===== config.mk =====
export PLATFORM = ihp-sg13g2
export DESIGN_NAME = pipe_hazard_ctrl
export DESIGN_NICKNAME = d
export VERILOG_FILES = /design/src/rtl/pipe_hazard_ctrl.sv
export SDC_FILE = /design/constraint.sdc
export NUM_CORES = 1
export LEC_CHECK = 0
export ABC_AREA = 1
export BUFFER_PORTS_ARGS = -buffer_cell sg13g2_buf_2
export CORE_AREA = 22 22 85 88
export DETAILED_ROUTE_END_ITERATION = 12
export DIE_AREA = 0 0 107 110
export MAX_ROUTING_LAYER = Metal4
export PLACE_DENSITY = 0.63
export SLEW_MARGIN = 20
export SYNTH_ARGS = -nofsm -noshare
export SYNTH_HDL_FRONTEND = slang
export SYNTH_SLANG_ARGS = --single-unit

===== constraint.sdc =====
create_clock -name clk -period 2 [get_ports clk]
set_input_delay 0.4 -clock clk [delete_from_list [all_inputs] [get_ports clk]]
set_output_delay 0.4 -clock clk [all_outputs]
set_load 0.005 [all_outputs]

===== src/rtl/pipe_hazard_ctrl.sv =====
// pipe_hazard_ctrl: central stall/bubble control for the five-stage Y86-64 pipeline.
// After reset it bubbles every stage for FLUSH_CYCLES clocks so that the
// unreset stage registers fill with NOPs. It then decodes load-use,
// mispredicted-branch, return and exception hazards each cycle. When a
// non-AOK status reaches writeback, it latches that status and freezes.
// Optional build macro PIPE_PERF_CNT_EN adds saturating hazard counters
// (cnt_loaduse, cnt_mispred, cnt_ret) of CNT_W bits.
module pipe_hazard_ctrl #(
  parameter int FLUSH_CYCLES = 4
`ifdef PIPE_PERF_CNT_EN
  ,
  parameter int CNT_W = 32
`endif
) (
  input  logic       clk,
  input  logic       rst,
  input  logic [3:0] D_icode,
  input  logic [3:0] d_srcA,
  input  logic [3:0] d_srcB,
  input  logic [3:0] E_icode,
  input  logic [3:0] E_dstM,
  input  logic       e_Cnd,
  input  logic [3:0] M_icode,
  input  logic [2:0] m_stat,
  input  logic [2:0] W_stat,
  output logic       F_stall,
  output logic       D_stall,
  output logic       D_bubble,
  output logic       E_bubble,
  output logic       M_bubble,
  output logic       W_stall,
  output logic       W_bubble,
  output logic       set_cc,
  output logic [2:0] cpu_stat,
  output logic       halted
`ifdef PIPE_PERF_CNT_EN
  ,
  output logic [CNT_W-1:0] cnt_loaduse,
  output logic [CNT_W-1:0] cnt_mispred,
  output logic [CNT_W-1:0] cnt_ret
`endif
);

  localparam logic [2:0] STAT_AOK = 3'd1;

  localparam logic [3:0] I_JXX    = 4'h7;
  localparam logic [3:0] I_RET    = 4'h9;
  localparam logic [3:0] I_MRMOVQ = 4'h5;
  localparam logic [3:0] I_POPQ   = 4'hB;
  localparam logic [3:0] I_OPQ    = 4'h6;
  localparam logic [3:0] R_NONE   = 4'hF;

  localparam int CW = (FLUSH_CYCLES < 1) ? 1 : $clog2(FLUSH_CYCLES + 1);

  typedef enum logic [1:0] {
    ST_FLUSH  = 2'd0,
    ST_RUN    = 2'd1,
    ST_HALTED = 2'd2
  } state_t;

  state_t        state, state_nxt;
  logic [CW-1:0] flush_cnt;

  logic loaduse, mispred, ret, mexc, wexc;

  // Hazard terms decoded straight from the current stage contents.
  always_comb begin
    loaduse = ((E_icode == I_MRMOVQ) || (E_icode == I_POPQ)) &&
              (E_dstM != R_NONE) &&
              ((E_dstM == d_srcA) || (E_dstM == d_srcB));
    mispred = (E_icode == I_JXX) && !e_Cnd;
    ret     = (D_icode == I_RET) || (E_icode == I_RET) || (M_icode == I_RET);
    mexc    = (m_stat != STAT_AOK);
    wexc    = (W_stat != STAT_AOK);
  end

  // State register; reset restarts the flush sequence at once.
  always_ff @(posedge clk or posedge rst) begin
    if (rst) state <= ST_FLUSH;
    else     state <= state_nxt;
  end

  // Next-state decode: flush ends on the cycle the counter shows 1.
  always_comb begin
    state_nxt = state;
    case (state)
      ST_FLUSH:  if (flush_cnt <= CW'(1)) state_nxt = ST_RUN;
      ST_RUN:    if (wexc) state_nxt = ST_HALTED;
      ST_HALTED: state_nxt = ST_HALTED;
      default:   state_nxt = ST_FLUSH;
    endcase
  end

  // Flush counter counts down the remaining bubble cycles.
  always_ff @(posedge clk or posedge rst) begin
    if (rst)                                      flush_cnt <= CW'(FLUSH_CYCLES);
    else if (state == ST_FLUSH && flush_cnt != '0) flush_cnt <= flush_cnt - CW'(1);
  end

  // Latch the faulting writeback status on the way into HALTED.
  always_ff @(posedge clk or posedge rst) begin
    if (rst) begin
      cpu_stat <= STAT_AOK;
      halted   <= 1'b0;
    end else if (state == ST_RUN && wexc) begin
      cpu_stat <= W_stat;
      halted   <= 1'b1;
    end
  end

  // Stage-register control per state; loaduse wins over ret for D so
  // D_stall and D_bubble are never asserted together.
  always_comb begin
    F_stall  = 1'b0;
    D_stall  = 1'b0;
    D_bubble = 1'b0;
    E_bubble = 1'b0;
    M_bubble = 1'b0;
    W_stall  = 1'b0;
    W_bubble = 1'b0;
    set_cc   = 1'b0;
    case (state)
      ST_FLUSH: begin
        F_stall  = 1'b1;
        D_bubble = 1'b1;
        E_bubble = 1'b1;
        M_bubble = 1'b1;
        W_bubble = 1'b1;
      end
      ST_RUN: begin
        F_stall  = loaduse | ret;
        D_stall  = loaduse;
        D_bubble = mispred | (ret & !loaduse);
        E_bubble = mispred | loaduse;
        M_bubble = mexc | wexc;
        W_stall  = wexc;
        set_cc   = (E_icode == I_OPQ) & !mexc & !wexc;
      end
      ST_HALTED: begin
        F_stall  = 1'b1;
        D_stall  = 1'b1;
        W_stall  = 1'b1;
        E_bubble = 1'b1;
        M_bubble = 1'b1;
      end
      default: begin
        F_stall  = 1'b1;
        D_bubble = 1'b1;
        E_bubble = 1'b1;
        M_bubble = 1'b1;
        W_bubble = 1'b1;
      end
    endcase
  end

`ifdef PIPE_PERF_CNT_EN
  function automatic logic [CNT_W-1:0] sat_inc(input logic [CNT_W-1:0] v, input logic hit);
    if (hit && v != {CNT_W{1'b1}}) sat_inc = v + CNT_W'(1);
    else                           sat_inc = v;
  endfunction

  // Hazard counters advance only while the pipeline is running.
  always_ff @(posedge clk or posedge rst) begin
    if (rst) begin
      cnt_loaduse <= '0;
      cnt_mispred <= '0;
      cnt_ret     <= '0;
    end else if (state == ST_RUN) begin
      cnt_loaduse <= sat_inc(cnt_loaduse, loaduse);
      cnt_mispred <= sat_inc(cnt_mispred, mispred);
      cnt_ret     <= sat_inc(cnt_ret, ret);
    end
  end
`endif

endmodule


==> results.cfg, run 1 <==
[outcome]
status = completed

[worst_setup_path]
crit_path_top_delay_cell = nand3_1
endpoint_kind = output pin
crit_required_ns = 1.60
timing.rr.start = state[0]
crit_arrival_ns = 1.00
critPathLaunchType = primary input
slowest_delay_ns = 0.14
path_class = in -> out
path_max_fanout = 2
cp_cell_sequence = buf_2 > inv_1 > nand3_1 > nor2_2 > nand3_1 > nor2_2 > buf_2
critPathLaunch = W_stat[2]

[yosys]
yosysWarnings = 1
syn-instance-count = 90
synth_fp_nets = 123
ys_ff_latch = 9
yosysTopAreaCell = dfrbpq_1
avgSynthCellArea_um2 = 12.8
synth_common_cells = 15 x nand2_1, 14 x inv_1, 13 x nor2_1
yosysTopAreaCellShare_pct = 38.3
yosysMostFrequentCell = nand2_1
ys_types = 17
seq_area_frac_synth_pct = 38.3
synth_area_leaders = dfrbpq_1 38%, xor2_1 10%, nand2_1 9.5%, nor2_1 8.2%, inv_1 6.6%
synthesis.area_mm2 = 0.00115
ys.flop_type = dfrbpq_1

[floorplanning]
io_pins = 45
rows = 17
taps = 0
die_w_um = 107
initial_core_util_pct = 28.5
fp.dieH_um = 110
die_area_mm2 = 0.0118
core_mm2 = 0.00404

[timing]
finalSetupTns_ns = 0
max_freq_ghz = 0.713
skew_ns = 0.000533
drv_fanout = 0
rsz0062_at_grt = false
tightest_slew_ns = 0.142
fin_crit_sh_pct = 70.2
fin_crit_ns = 1.40
hold_viol = 0
relSlewSlack_pct = 94.3
slew_viol_final = 0
finalSetupViolCount = 0

[job]
maxCapViolCount = 0

[clocking]
root_buffer = buf_2
clock_latency_ns = 0.15
clockBufferDepth = 2
cts.clk_slew.worst_paths_ns = 0.05
post-cts-setup-buffers = 0
cts_num_sinks = 9
ctsHtreeMaxLevel = 1
cts_resized = 0
cts_tree = done
cts_hold_buf = 0
cts_buffers = 3

[place]
dp_hpwl_um = 2650
io_buffer_count = 44
place_inst = 135
gp_congestion = 0.730

[detailed_routing]
wl_um = 2940
drc = 0
ant_nets = 0
wl_metal4_um = 40
first_pass_iters = 4
post_drt_wl_per_cell_um = 21.2
vias = 662
wl_metal2_um = 1460
drt_iter0_drc = 30
viasPerCell = 4.76
wl_metal3_um = 1450

[cells_and_area]
instances_no_fill = 139
num_antenna_cells = 0
fill_cells = 275
multi_input_area_um2 = 611
nets = 173
regArea_um2 = 441
area_delta_synth_final_pct = 38.2
layout-drive-gt1-share_pct = 39.6

[grt]
antenna_found_initial = 0
grt_overflow = 0
grt_pass1_wl_um = 4580
grt_max_degree = 8
grt_pass1_vias = 736
grt_use_total_pct = 5.03

[pwr]
peakVddDrop_uv = 3280
power_density_mw_per_mm2 = 408
p_leak_nw = 159

[hold_path]
min_path_type = reg -> reg
holdCritStartpoint = cpu_stat[1]
## placed cells by master (no fill, tap or decap), drive strengths merged
master / count
o21ai: 6
nand3: 7
nor2: 16
dfrbpq: 9
nand2b: 2
a21oi: 3
inv: 17
nand4: 1
a22oi: 1
nand3b: 2
xor2: 8
buf: 48
nand2: 16
a21o: 1
nor2b: 2
## power breakdown
part / internal [mW] / switching, mW
logic: 0.119 / 0.134
registers: 0.306 / 0.0206
clock network: 0.0313 / 0.0376
total: 0.456 / 0.193
## stage by stage
step | hold slack, ns | area [µm²] | setup slack (ns) | total power [mW] | util [%]
6_report | 0.293 | 1590 | 0.597 | 0.649 | 39.3
3_5_place_dp | 0.280 | 1560 | 0.590 | 0.589 | 38.5
5_1_grt | 0.305 | 1590 | 0.482 | 0.697 | 39.3
2_1_floorplan | 0.266 | 1150 | 0.792 | 0.461 | -
4_1_cts | 0.297 | 1590 | 0.585 | 0.659 | 39.3
3_3_place_gp | 0.274 | 1560 | 0.604 | 0.584 | 38.5
## worst max-delay path: cells and delay by family
family	cells	cell delay [ns]
AND/OR/NAND/NOR	4	0.42
buffers and inverters	3	0.18
## layout make-up
| type | instances | area share [%] |
|---|---|---|
| inverter | 16 | 6.16 |
| clock inverter | 1 | 0.342 |
| clock buffer | 3 | 1.71 |
| sequential | 9 | 27.7 |
| multi-input combinational | 65 | 38.5 |
| timing repair buffer | 45 | 25.6 |
## layer usage
metal | up-vias | track usage [%] | part of all wire [%]
Metal1 | 385 | - | -
Metal5 | - | - | 0
Metal3 | 8 | 6.34 | 49
Metal4 | 0 | 0 | 1.4
Metal2 | 269 | 8.37 | 49
## final timing paths
kind	end	slack [ns]	cells after the start
max	set_cc	0.60	7
min	cpu_stat[1]	0.29	2
max reg2reg	flush_cnt[1]	1.21	5
min reg2reg	cpu_stat[1]	0.29	2
max in group asynchronous	flush_cnt[0]	1.24	3
min in group asynchronous	cpu_stat[0]	0.54	2
## registers in the layout, indices dropped and copies added (netlist names)
name	cells
flush_cnt	3
state	2
cpu_stat	3
halted	1
## cell families after synthesis
family,count (synthesis),synth area share (%)
XOR/XNOR,8,10.1
AO/OA/AOI/OAI,11,9.15
buffers and inverters,16,8.52
AND/OR/NAND/NOR,46,33.9
flip-flops,9,38.3
Power figures use the tool's default switching activity.
==> run 2: changes to the inputs <==
--- a/config.mk
+++ b/config.mk
@@ -11,7 +11,7 @@
 export DETAILED_ROUTE_END_ITERATION = 12
 export DIE_AREA = 0 0 107 110
 export MAX_ROUTING_LAYER = Metal4
-export PLACE_DENSITY = 0.63
+export PLACE_DENSITY = 0.65
 export SLEW_MARGIN = 20
 export SYNTH_ARGS = -nofsm -noshare
 export SYNTH_HDL_FRONTEND = slang
==> constraint.sdc (replaced) <==
create_clock -name clk -period 1.28 [get_ports clk]
set_input_delay 0.256 -clock clk [delete_from_list [all_inputs] [get_ports clk]]
set_output_delay 0.256 -clock clk [all_outputs]
set_load 0.005 [all_outputs]
==> results.cfg, run 2 (same netlist as run 1, synthesis figures left out) <==
[outcome]
status = completed

[grt]
grt_use_total_pct = 4.97
grt_pass1_wl_um = 4530
grt_pass1_vias = 737
grt_overflow = 0
grt_max_degree = 8
antenna_found_initial = 0

[pwr]
power_density_mw_per_mm2 = 637
p_leak_nw = 161
finalPower_mw = 1.01
peakVddDrop_uv = 2990

[worst_setup_path]
critPathTopFamily = simple AND/OR/NAND/NOR gates
crit_arrival_ns = 0.92
crit_path_top_delay_cell = dfrbpq_1
path_class = reg -> out
slowest_delay_ns = 0.23
crit_required_ns = 1.02
cp.buffers_inverters = 3
critPathLaunchType = flip-flop
critPathMostFrequentCell = nor2_2
path_max_fanout = 4
cp_cell_sequence = inv_4 > nor2_2 > inv_4 > nor2_2 > nand3_1 > nor2_2 > buf_2
endpoint_kind = output pin

[cells_and_area]
fill_cells = 270
post-route-util_pct = 39.3
layout-drive-gt1-share_pct = 39.6
mostFrequentLayoutCell = buf_2
regArea_um2 = 441
fin_area_mm2 = 0.00159
multi_input_area_um2 = 611
num_antenna_cells = 0
nets = 173
area_delta_synth_final_pct = 38.2
layout_common_cells = 47 x buf_2, 15 x inv_1, 15 x nand2_1
reg_top3 = cpu_stat (3), flush_cnt (3), state (2)
instances_no_fill = 139

[place]
place_inst = 135
place_ws_ns = 0.169
dp_hpwl_um = 2610
dpl_cell_area_mm2 = 0.00156
gp_congestion = 0.734
io_buffer_count = 44

[floorplanning]
initial_core_util_pct = 28.5
core_mm2 = 0.00404
io_pins = 45
die_area_mm2 = 0.0118
fp.dieH_um = 110
die_w_um = 107
taps = 0
rows = 17

[job]
maxCapViolCount = 0

[detailed_routing]
drc = 0
ant_nets = 0
drt_iter0_drc = 14
viasPerCell = 4.65
first_pass_iters = 4
wl_um = 2900
post_drt_wl_per_cell_um = 20.9
vias = 647

[clocking]
cts_tree = done
cts_num_sinks = 9
cts_resized = 0
post-cts-setup-buffers = 0
cts.clk_slew.worst_paths_ns = 0.05
root_buffer = buf_2
cts_hold_buf = 0
clockBufferDepth = 2
cts_buffers = 3
clock_latency_ns = 0.16
ctsHtreeMaxLevel = 1

[timing]
relSlewSlack_pct = 94.3
rsz0062_at_grt = false
whs_ns = 0.245
hold_viol = 0
fin_crit_sh_pct = 91.9
fin_crit_ns = 1.18
finalSetupViolCount = 0
drv_fanout = 0
tightest_slew_ns = 0.144
finalSetupTns_ns = 0
fin_ws_ns = 0.103
max_freq_ghz = 0.850
slew_viol_final = 0
skew_ns = 0.000235

[hold_path]
min_path_type = in -> reg
==> run 2: cell type report <==
cell class / count / area share (%)
multi-input cells: 65 / 38.5
flip-flops and latches: 9 / 27.7
repair buffers: 45 / 25.6
inverters: 16 / 6.16
clock buffers: 3 / 1.71
clock inverters: 1 / 0.342
==> run 2: final timing paths <==
| check | cells past startpoint | startpoint | endpoint | slack (ns) |
|---|---|---|---|---|
| setup / recovery | 7 | state[0] | set_cc | 0.10 |
| hold / removal | 2 | W_stat[0] | cpu_stat[0] | 0.25 |
| setup reg to reg | 5 | state[0] | flush_cnt[1] | 0.49 |
| hold reg to reg | 1 | halted | halted | 0.29 |
| max in group asynchronous | 3 | rst | flush_cnt[0] | 0.68 |
| min in group asynchronous | 2 | rst | cpu_stat[0] | 0.39 |
==> run 2: power by group <==
part / internal [mW] / switching [mW]
logic: 0.187 / 0.207
registers: 0.478 / 0.0316
clock network: 0.0489 / 0.0599
==> run 2: worst register-to-register path, stage delays in order (launching register included) <==
cell and delay (ns):
dfrbpq_1 0.22, nor2_1 0.10, inv_1 0.07, nor2_1 0.13, nand3b_1 0.11, o21ai_1 0.05
==> run 2: per-layer routing <==
layer	vias up	wire, µm	GRT usage [%]
Metal1	383	-	-
Metal2	262	1460	8.17
Metal3	2	1440	6.34
Metal4	0	5	0
Metal5	-	0	-
